**src/rtl/arb_mux_rr.sv**
```systemverilog
// arb_mux_rr: N-input, W-bit registered merge point with valid/ready handshakes.
// One requesting channel is granted per cycle (round-robin or fixed priority),
// and the winning word is registered together with its source index.
module arb_mux_rr #(
    parameter int N    = 4,
    parameter int W    = 8,
    parameter int MODE = 0,
    localparam int SELW = ($clog2(N) > 1) ? $clog2(N) : 1
) (
    input  logic            clk,
    input  logic            rst,
    input  logic [N-1:0]    in_valid,
    input  logic [N*W-1:0]  in_data,
    output logic [N-1:0]    in_ready,
    output logic            out_valid,
    output logic [W-1:0]    out_data,
    output logic [SELW-1:0] out_sel,
    input  logic            out_ready
);

    logic [SELW-1:0] ptr;
    logic [N-1:0]    hi_mask;
    logic [N-1:0]    req_hi;
    logic [N-1:0]    req_sel;
    logic [N-1:0]    grant;
    logic [SELW-1:0] gidx;
    logic [W-1:0]    gdata;
    logic            found;
    logic            load_en;
    logic            take;

    // Round-robin window: channels at or above ptr are searched first; fixed
    // priority leaves the window empty so the plain lowest-index search wins.
    always_comb begin
        hi_mask = '0;
        for (int i = 0; i < N; i++) begin
            hi_mask[i] = (MODE == 0) && (i >= int'(ptr));
        end
    end

    assign req_hi  = in_valid & hi_mask;
    assign req_sel = (|req_hi) ? req_hi : in_valid;

    // Lowest-index pick from the selected request set yields a one-hot grant.
    always_comb begin
        grant = '0;
        gidx  = '0;
        gdata = '0;
        found = 1'b0;
        for (int i = 0; i < N; i++) begin
            if (!found && req_sel[i]) begin
                found    = 1'b1;
                grant[i] = 1'b1;
                gidx     = SELW'(i);
                gdata    = in_data[i*W +: W];
            end
        end
    end

    assign load_en  = ~out_valid | out_ready;
    assign in_ready = rst ? '0 : (grant & {N{load_en}});
    assign take     = |in_ready;

    // Output register and round-robin pointer; a new word may replace one
    // being drained in the same cycle, so throughput is one word per cycle.
    always_ff @(posedge clk or posedge rst) begin
        if (rst) begin
            out_valid <= 1'b0;
            out_data  <= '0;
            out_sel   <= '0;
            ptr       <= '0;
        end else if (take) begin
            out_valid <= 1'b1;
            out_data  <= gdata;
            out_sel   <= gidx;
            ptr       <= (int'(gidx) == N - 1) ? '0 : gidx + 1'b1;
        end else if (out_ready) begin
            out_valid <= 1'b0;
        end
    end

endmodule

```
**config.mk**
```make
export PLATFORM = asap7
export DESIGN_NAME = arb_mux_rr
export DESIGN_NICKNAME = d
export VERILOG_FILES = /design/src/rtl/arb_mux_rr.sv
export SDC_FILE = /design/constraint.sdc
export NUM_CORES = 1
export LEC_CHECK = 0
export BUFFER_PORTS_ARGS = -buffer_cell BUFx2_ASAP7_75t_R
export CAP_MARGIN = 25
export CORE_MARGIN = 1
export CORE_UTILIZATION = 52
export CORNER = TC
export DETAILED_ROUTE_END_ITERATION = 12
export PLACE_DENSITY = 0.86
export SETUP_SLACK_MARGIN = 20.0
export SLEW_MARGIN = 5
export SYNTH_ARGS = -nofsm -noshare
export SYNTH_HDL_FRONTEND = slang
export SYNTH_SLANG_ARGS = --single-unit
```
**constraint.sdc**
```tcl
# times in ps, capacitances in fF
create_clock -name clk -period 730 [get_ports clk]
set_input_delay 146 -clock clk [delete_from_list [all_inputs] [get_ports clk]]
set_output_delay 146 -clock clk [all_outputs]
set_load 1 [all_outputs]
```
### After elaboration in Yosys (flattened, before gate mapping)

Cells that the tools add are included.
Widths: inputs -> output; s select.

| operators by class | value |
|---|---|
| $add $sub $neg | 1 |
| $lt $le $gt $ge | 3 |
| equal/unequal tests | 1 |
| mux-type cells | 18 |
| bitwise gates (word level) | 4 |
| reductions and logical operators | 9 |

Operators by type and width:

| cell | count |
|---|---|
| $mux 8 | 4 |
| $mux 1 | 9 |
| $and 4x4->4 | 2 |
| $mux 4 | 2 |
| $reduce_or 4->1 | 2 |
| $mux 2 | 3 |
| $ge 1x2->1 const A | 2 |
| $logic_and 1x1->1 | 3 |
| $logic_not 1->1 | 3 |
| $add 2x1->2 const B | 1 |
| $eq 2x1->1 const B | 1 |
| $ge 2x2->1 const A | 1 |
| $reduce_bool 2->1 | 1 |
| $not 1->1 | 1 |
| $or 1x1->1 | 1 |

| word-level totals | value |
|---|---|
| register bits after elaboration | 13 |
| logic and storage cells | 40 |

### Longest topological paths before layout

Gate-level depths: netlist (run 1).

| logic depth | value |
|---|---|
| word-level depth | 18 |
| gate-level depth with buffers | 7 |
| depth with buffers taken out | 5 |

### Worst setup path after synthesis (run 1)

OpenSTA, ideal clock, no wires.

| timing | value |
|---|---|
| path kind | in2out |
| from | input in_valid[2] |
| to | output in_ready[0] |
| arrival time | 265.4 ps |
| path slack | 318.6 ps |
| cell stages on the path | 5 |
| cells stage by stage | NOR2x2 > OA21x2 > OA21x2 > BUFx6f > OA211x2 |

| between the ends | value |
|---|---|
| longest elaborated chain between the ends | 6 |

RTL lines:

| item | line | text |
|---|---|---|
| start, declared | 12 | `input logic [N-1:0] in_valid,` |
| $and 4x4->4 | 41 | `assign req_hi = in_valid & hi_mask;` |
| $reduce_or 4->1 | 42 | `assign req_sel = (\|req_hi) ? req_hi : in_valid;` |
| $mux 4 | 42 |  |
| $mux 1 | 51 | `if (!found && req_sel[i]) begin` |
| $and 4x4->4 | 61 | `assign in_ready = rst ? '0 : (grant & {N{load_en}});` |
| $mux 4 | 61 |  |
| end, declared | 14 | `output logic [N-1:0] in_ready,` |

No other way between the ends.

### Worst setup path in the final report (run 1)

Ends and elaborated chain as after synthesis.

==> results of run 1 <==
[flip-flops by register name, indices dropped and copies added (netlist names)]
name,flops
out_sel,2
out_valid,1
ptr,2
out_data,8
[synthesized netlist by cell type (all sizes together)]
| cell | number |
|---|---|
| TIEHI | 1 |
| AND3 | 1 |
| AO221 | 2 |
| OA222 | 8 |
| INV | 42 |
| AO21 | 8 |
| AOI22 | 8 |
| NOR2 | 7 |
| AOI21 | 12 |
| OR4 | 1 |
| BUF | 8 |
| DFFASRHQN | 13 |
| OA21 | 3 |
| OA211 | 2 |
| AND2 | 2 |
| OR2 | 2 |
| NAND2 | 1 |
| OAI21 | 2 |
[stage by stage]
| step | std cells | total power [mW] | area (um2) | worst slack [ps] | hold WS (ps) |
|---|---|---|---|---|---|
| 2_1_floorplan | 135 | 0.0642 | 15.8 | 319 | 55.0 |
| 3_3_place_gp | 218 | 0.0705 | 19.5 | 258 | 56.6 |
| 3_5_place_dp | 218 | 0.0713 | 19.5 | 255 | 57.0 |
| 4_1_cts | 222 | 0.0834 | 19.8 | 255 | 56.1 |
| 5_1_grt | 222 | 0.0864 | 19.8 | 248 | 57.7 |
| 6_report | 222 | 0.0832 | 19.8 | 252 | 56.2 |
[worst max path at each step]
| stage | start | endpoint | slack [ps] | depth (start not counted) |
|---|---|---|---|---|
| after floorplan | in_valid[2] | in_ready[0] | 319 | 5 |
| after global placement | in_valid[2] | in_ready[0] | 258 | 6 |
| after detailed placement | in_valid[2] | in_ready[0] | 255 | 6 |
| after CTS | in_valid[2] | in_ready[0] | 255 | 6 |
| after global routing | in_valid[2] | in_ready[0] | 248 | 6 |
| final | in_valid[2] | in_ready[0] | 252 | 6 |
[cells by family after synthesis]
| group | Yosys count | synth area share, % |
|---|---|---|
| flip-flops | 13 | 32.2 |
| AO/OA/AOI/OAI | 45 | 37.6 |
| AND/OR/NAND/NOR | 14 | 9.14 |
| other | 1 | 0.286 |
| buffers and inverters | 50 | 20.8 |
[per-layer routing]
layer | up-vias | GRT usage (%) | routed length [um]
M5 | 0 | 5.25 | 34
M2 | 680 | 16.1 | 118
M1 | 512 | - | -
M4 | 31 | 2.46 | 34
M7 | - | 0 | 0
M6 | 0 | 0 | 0
M3 | 89 | 15.4 | 166
[area by class of cell]
| type | count | area, um2 |
|---|---|---|
| Clock buffer | 4 | 0.292 |
| Tap cell | 38 | 1.11 |
| Tie cell | 13 | 0.569 |
| Multi-Input combinational cell | 59 | 7.16 |
| Timing Repair Buffer | 53 | 3.86 |
| Inverter | 42 | 1.85 |
| Fill cell | 160 | 7.65 |
| Sequential cell | 13 | 4.93 |
[worst max-delay path: stages]
cell,delay [ps]
BUFx2,24
NOR2x2,21
OA21x2,27
OA21x2,41
OA211x2,50
BUFx2,21
[power by group through the flow]
stage / clock, mW / combinational (mW) / sequential, mW
floorplan: 0 / 0.0337 / 0.0304
global placement: 0 / 0.0380 / 0.0325
detailed placement: 0 / 0.0387 / 0.0326
CTS: 0.0125 / 0.0388 / 0.0320
global route: 0.0133 / 0.0406 / 0.0324
finish: 0.0125 / 0.0387 / 0.0320
==> flow_summary.toml, run 1 <==
[status]
status = "completed"

[sta]
tightest_slew_ps = 121
period_minus_slack_ps = 478
hold_viol = 0
slew_headroom_pct = 62.1
timing.fmax_mhz = 2090
setup_viol = 0
finalCritPeriodShare_pct = 65.4
rsz0062_at_grt = "no"
fin_skew_ps = 2.53
fin_setup_tns_ps = 0
slew_violations = 0

[pwr]
intPower_uw = 51.5
p_sw_share_pct = 38.0
powerDensity_nw_per_um2 = 4210
p_leak_nw = 12.6
seqPwrFrac_pct = 38.5
peakVddDrop_uv = 2010
clock_power_share_pct = 15.0
combPwrFrac_pct = 46.5
p_sw_uw = 31.6

[critical_path]
cp_max_fo = 10
critPathRequiredTime_ps = 584
rr_worst_depth = 5
end_kind = "primary output"
critPathLaunchType = "primary input"
reg2reg_from = "ptr[1]"
critPathKind = "in2out"
r2r-end = "out_data[4]"
critPathArrivalTime_ps = 332
rrSetupSlack_ps = 458

[grt]
grt_usage_pct = 7.97
grt_pass1_vias = 1302
grt_max_degree = 20
overflow = 0
grt_pass1_wl_um = 580

[detailed_routing]
vias = 1312
routedWlPerCell_um = 1.59
drtIter0Drc = 39
drt_pass1_iterations = 2
drc = 0
postRouteAntennaNets = 0
vias_per_cell = 5.91
drt-total-wl_um = 353

[clock_tree]
post_cts_resized = 0
htreeDepth = 1
clock_latency_ps = 41
cts_setup_buffers = 0
cts_tree = "built"
clkSinkCount = 13
ctsLongestPathBuffers = 2
cts_hold_buf = 0
cts_buffers = 3
cts.clk_slew.worst_paths_ps = 24
cts-root-buf = "BUFx2"

[hold_path]
min_path_cells = 1
min_to = "out_data[0]"
hold_start = "out_data[0]"
hp-class = "reg2reg"

[cells_and_area]
final_common_cell = "BUFx2"
layout-drive-gt1-share_pct = 43.5
final_cell_mix = "BUFx2 (57), INVx1 (41), DFFASRHQNx1 (13), TIEHIx1 (13), AOI21x1 (12)"
final_util_pct = 72.1
layout.nets = 224
insertedDiodeCount = 0
area_delta_synth_final_pct = 29.1

[die]
rows = 19
core_um2 = 27.4
pin_count = 54
dieArea_um2 = 55.1
initial_core_util_pct = 55.8
die_y_um = 7.43
dieWidth_um = 7.43

[job]
max-cap-violations = 0

[synth]
syn_area_um2 = 15.3
synth-seq-cells = 13
synth_top_area_share_pct = 32.2
ys_types = 24
synth.largest_area_cell = "DFFASRHQNx1"
synth-warning-count = 1
syn_inst = 123
synth_seq_area_share_pct = 32.2
synth.avg_cell_area_um2 = 0.124
yosys-top-cells-area = "DFFASRHQNx1 (32%), INVx1 (12%), AOI21x1 (9.1%)"

[placement]
port_buffers = 53
gp_congestion = 0.502
dp_hpwl_um = 289
(Power assumes the default switching activity.)
==> inputs of run 2 (changes only) <==
CORE_UTILIZATION = 48   (was 52)
PLACE_DENSITY = 0.81   (was 0.86)
clock period = 470 ps   (was 730 ps; I/O delays follow)
==> run 2 against run 1 <==
  * Routed wire length down 3.7%
  * Core utilization down 6.7 points
  * Total power up 55%
  * Cell area up 0.29%
  * Critical path depth down 1
  * Hold slack better by 0.052 ps
  * Worst setup slack worse by 170 ps
  * First-iteration DRC count down 28%
  * Critical path type is now reg2out
==> flow_summary.toml, run 2 (synthesis gave the netlist of run 1 again) <==
[clock_tree]
ctsLongestPathBuffers = 2
htreeDepth = 1
cts_hold_buf = 0
cts_buffers = 3
post_cts_resized = 0
cts.clk_slew.worst_paths_ps = 24
clkSinkCount = 13
clock_latency_ps = 41
cts-root-buf = "BUFx2"
cts_setup_buffers = 0
cts_tree = "built"

[detailed_routing]
vias = 1286
drt_pass1_iterations = 4
routedWlPerCell_um = 1.52
drt-total-wl_um = 340
drtIter0Drc = 28
postRouteAntennaNets = 0
vias_per_cell = 5.74
drc = 0

[placement]
placed_cell_area_um2 = 19.5
port_buffers = 53
gp_congestion = 0.482
dp_hpwl_um = 283

[pwr]
intPower_uw = 80.0
p_sw_share_pct = 37.8
combPwrFrac_pct = 46.4
p_sw_uw = 48.6
powerDensity_nw_per_um2 = 6490
peakVddDrop_uv = 3070
clock_power_share_pct = 14.8
p_leak_nw = 12.6
seqPwrFrac_pct = 38.8

[sta]
tightest_slew_ps = 117
hold_viol = 0
rsz0062_at_grt = "no"
timing.fmax_mhz = 2550
fin_setup_tns_ps = 0
slew_violations = 0
slew_headroom_pct = 63.4
period_minus_slack_ps = 392
finalCritPeriodShare_pct = 83.4
fin_skew_ps = 2.00
setup_viol = 0

[cells_and_area]
nFillCells = 166
top_regs = "out_data (8), out_sel (2), ptr (2)"
layout-drive-gt1-share_pct = 43.5
layout.nets = 224
largest_reg_flops = 8
post-route-cell-area_um2 = 19.8
area_delta_synth_final_pct = 29.5
final_common_cell = "BUFx2"
multi_input_area_um2 = 7.16
regArea_um2 = 4.93
largest-register = "out_data"
final_cell_mix = "BUFx2 (57), INVx1 (41), DFFASRHQNx1 (13), TIEHIx1 (13), AOI21x1 (12)"
insertedDiodeCount = 0

[critical_path]
critPathLaunchType = "register"
critPathKind = "reg2out"
end_kind = "primary output"
critPathRequiredTime_ps = 376
cp_max_fo = 10
critPathArrivalTime_ps = 298

[die]
pin_count = 54
core_um2 = 30.3
rows = 20
die_y_um = 7.65
dieWidth_um = 7.65
initial_core_util_pct = 50.5
dieArea_um2 = 58.5

[hold_path]
hp-class = "reg2reg"

[grt]
grt_max_degree = 20
grt_usage_pct = 7.41
grt_pass1_wl_um = 560
overflow = 0
grt_pass1_vias = 1308

[job]
max-cap-violations = 0

[status]
status = "completed"
## run 2: worst paths after layout
| check | from | endpoint | slack (ps) | depth (start not counted) |
|---|---|---|---|---|
| worst max-delay path | ptr[0] | in_ready[0] | 78 | 5 |
| worst min-delay path | out_data[4] | out_data[4] | 56 | 1 |
| worst max register to register | ptr[1] | out_data[5] | 197 | 5 |
| worst min register to register | out_data[4] | out_data[4] | 56 | 1 |
| max in group asynchronous | rst | out_data[2] | 367 | 2 |
| min in group asynchronous | rst | out_sel[1] | 77 | 2 |
## run 2: critical path: stages (launching register included)
cell	delay, ps
DFFASRHQNx1	91
AOI21x1	24
OA21x2	29
OA21x2	40
OA211x2	48
BUFx2	21
## run 2: power groups by stage
stage                     registers [mW]  logic [mW]  clock network, mW
after floorplan                   0.0473      0.0524                  0
after global placement            0.0505      0.0591                  0
after detailed placement          0.0509      0.0600                  0
after CTS                         0.0500      0.0601             0.0194
after global routing              0.0506      0.0631             0.0206
final                             0.0499      0.0597             0.0190
## run 2: layout make-up
| class | instances | share of cell area (%) |
|---|---|---|
| multi-input cells | 59 | 36.1 |
| clock buffers | 4 | 1.47 |
| repair buffers | 53 | 19.5 |
| flip-flops and latches | 13 | 24.9 |
| well taps | 40 | 5.88 |
| inverters | 42 | 9.34 |
| tie cells | 13 | 2.87 |
## run 2: per-layer routing
metal | track usage (%) | up-vias | part of all wire (%) | routed length (um)
M7 | 0 | - | 0 | 0
M6 | 0 | 0 | 0 | 0
M5 | 4.76 | 0 | 9.1 | 31
M4 | 2.12 | 28 | 12 | 42
M3 | 14.8 | 105 | 48 | 163
M2 | 14.8 | 641 | 30 | 102
M1 | - | 512 | - | -
## run 2: per-stage QoR
| stage | hold WS, ps | util, % | setup WS (ps) | power (mW) | cells |
|---|---|---|---|---|---|
| 6_report | 56.2 | 65.4 | 78.0 | 0.129 | 224 |
| 5_1_grt | 57.3 | 65.4 | 69.7 | 0.134 | 224 |
| 4_1_cts | 56.3 | 65.4 | 78.8 | 0.130 | 224 |
| 3_5_place_dp | 57.2 | 64.4 | 99.2 | 0.111 | 220 |
| 3_3_place_gp | 56.7 | 64.4 | 101 | 0.110 | 220 |
| 2_1_floorplan | 55.0 | - | 163 | 0.0996 | 135 |
==> inputs of run 3 (changes only) <==
ABC_AREA = 1   (was default)
CORE_UTILIZATION = 46   (was 48)
PLACE_DENSITY = 0.79   (was 0.81)
clock period = 330 ps   (was 470 ps; I/O delays follow)
==> run 3 against run 2 <==
  * The flow now finishes with violations (setup timing)
  * First-iteration DRC count is 93% lower
  * Final cell count is 25% higher
  * Clock skew is 0.80 ps higher
  * Total power grew to 2.7 times the previous value
  * Critical endpoint is now in_ready[3]
==> flow_summary.toml, run 3 <==
[detailed_routing]
vias_per_cell = 5.14
postRouteAntennaNets = 0
drt-m2-wl_um = 122
wl_m3_um = 174
drc = 0
routedWlPerCell_um = 1.30
drtIter0Drc = 2
vias = 1443
wl_m4_um = 34
drt-total-wl_um = 365
drt_pass1_iterations = 2

[status]
status = "finished with violations"
violations = "setup timing"

[pwr]
p_leak_nw = 19.5
clock_power_share_pct = 7.7
p_sw_share_pct = 44.5
peakVddDrop_uv = 4070
p_sw_uw = 157
power_uw = 353
seqPwrFrac_pct = 25.7
combPwrFrac_pct = 66.6
powerDensity_nw_per_um2 = 13500
intPower_uw = 196

[critical_path]
critPathKind = "reg2out"
critPathLaunchType = "register"
critPathRequiredTime_ps = 264
end_kind = "primary output"
cp_max_fo = 4
reg2reg_from = "ptr[1]"
rr_worst_depth = 11
critPathArrivalTime_ps = 278
r2r-end = "out_data[7]"
rrSetupSlack_ps = -2

[synth]
ys_types = 22
synth_commonest_cells = "INVx1 (34), NAND2x1 (21), AOI21x1 (20)"
synth.most_common_cell = "INVx1"
syn_inst = 150
synth.largest_area_cell = "DFFASRHQNx1"
synth_seq_area_share_pct = 27.2
synth-main-ff-cell = "DFFASRHQNx1"
synth-seq-cells = 13
synthArstFlopShare_pct = 100
synth-warning-count = 1
syn_area_um2 = 18.1
synth_top_area_share_pct = 27.2
yosys-top-cells-area = "DFFASRHQNx1 (27%), AOI21x1 (13%), NAND2x1 (10%)"
synth.avg_cell_area_um2 = 0.121

[sta]
fin_skew_ps = 2.81
setup_viol = 9
rsz0062_at_grt = "yes"
slew_headroom_pct = 65.4
hold_viol = 0
slew_violations = 0
tightest_slew_ps = 111
setup_slack_ps = -13.7
finalCritPeriodShare_pct = 104
fin_setup_tns_ps = -40.3
period_minus_slack_ps = 344
timing.fmax_mhz = 2910
timing.hold.ws_ps = 46.1

[cells_and_area]
post-route-cell-area_um2 = 26.1
largest_reg_flops = 8
area_delta_synth_final_pct = 44.0
top_regs = "out_data (8), out_sel (2), ptr (2)"
layout.cells.non_filler = 281
final_util_pct = 70.8
layout.nets = 277
layout-drive-gt1-share_pct = 41.4
nFillCells = 213
final_cell_mix = "BUFx2 (53), INVx1 (34), NAND2x1 (20), AOI21x1 (20), BUFx3 (19)"
insertedDiodeCount = 0
final_common_cell = "BUFx2"
largest-register = "out_data"

[die]
die_y_um = 8.28
rows = 22
dieWidth_um = 8.28
initial_core_util_pct = 49.2
core_um2 = 36.9
pin_count = 54
dieArea_um2 = 68.5

[grt]
grt_pass1_wl_um = 618
overflow = 0
grt_pass1_vias = 1533
grt_max_degree = 14
grt_usage_pct = 7.06

[clock_tree]
ctsLongestPathBuffers = 2
cts-root-buf = "BUFx2"
cts_tree = "built"
clkSinkCount = 13
cts_buffers = 3
cts.clk_slew.worst_paths_ps = 24
clock_latency_ps = 41
cts_hold_buf = 0
htreeDepth = 1

[placement]
placed_cell_area_um2 = 23.6
pre_cts_ws_ps = -0.759
placed_cells = 260
port_buffers = 53
dp_hpwl_um = 296
gp_congestion = 0.476

[hold_path]
hp-class = "in2async"

[job]
max-cap-violations = 0
==> run 3: how the worst max path moves through the flow <==
stage | start | endpoint | slack (ps) | cells after the start
after floorplan | ptr[1] | in_ready[3] | 24 | 7
after global placement | in_valid[3] | out_data[7] | 4 | 10
after detailed placement | in_valid[3] | out_data[0] | -0.8 | 10
after CTS | ptr[1] | in_ready[3] | -8 | 7
after global routing | ptr[1] | in_ready[3] | -23 | 7
final | ptr[1] | in_ready[3] | -14 | 7
==> run 3: area by class of cell <==
cell class | count | area, um2 | share of cell area, %
multi-input combinational | 95 | 11.1 | 42.6
clock buffer | 4 | 0.292 | 1.12
timing repair inverter | 1 | 0.0583 | 0.223
tap | 44 | 1.28 | 4.91
tie | 13 | 0.569 | 2.18
inverter | 36 | 1.63 | 6.25
sequential | 13 | 4.93 | 18.9
timing repair buffer | 75 | 6.23 | 23.8
==> run 3: kinds of logic (layout without fill, tap and decap cells) <==
logic type,Yosys count,in the layout,synth area share [%]
compound gates,37,37,23.8
flops,13,13,27.2
simple gates,58,58,35.9
buf+inv,41,116,12.9
other cells,1,13,0.241
==> run 3: routing by layer <==
metal	track usage, %	share of wire [%]	up-vias
M5	4.57	9.0	0
M6	0	0	0
M1	-	-	618
M7	0	0	-
M4	2.46	9.3	32
M2	14.4	33	712
M3	13.3	48	81
==> run 3: worst max-delay path, cell delays in order (launching register included) <==
cell and delay, ps:
DFFASRHQNx1 81, NAND2x1 29, NOR2x1 19, OAI21x1 26, NOR2x2 21, NAND3x2 24
NOR2x2 13, BUFx3 20
==> run 3: power groups by stage <==
stage | clock (mW) | sequential [mW] | combinational [mW]
2_1_floorplan | 0 | 0.0881 | 0.162
3_3_place_gp | 0 | 0.0916 | 0.200
3_5_place_dp | 0 | 0.0916 | 0.202
4_1_cts | 0.0273 | 0.0903 | 0.225
5_1_grt | 0.0290 | 0.0919 | 0.248
6_report | 0.0272 | 0.0905 | 0.235
==> run 3: repair_timing <==
| item | 4_1_cts | 5_1_grt |
|---|---|---|
| gates resized for setup | 14 | 6 |
| hold endpoints to repair | 0 | 0 |
| pin swaps | 10 | 6 |
| setup endpoints to repair | 12 | 17 |
| setup buffers | 12 | 3 |
| gates cloned | 0 | 2 |
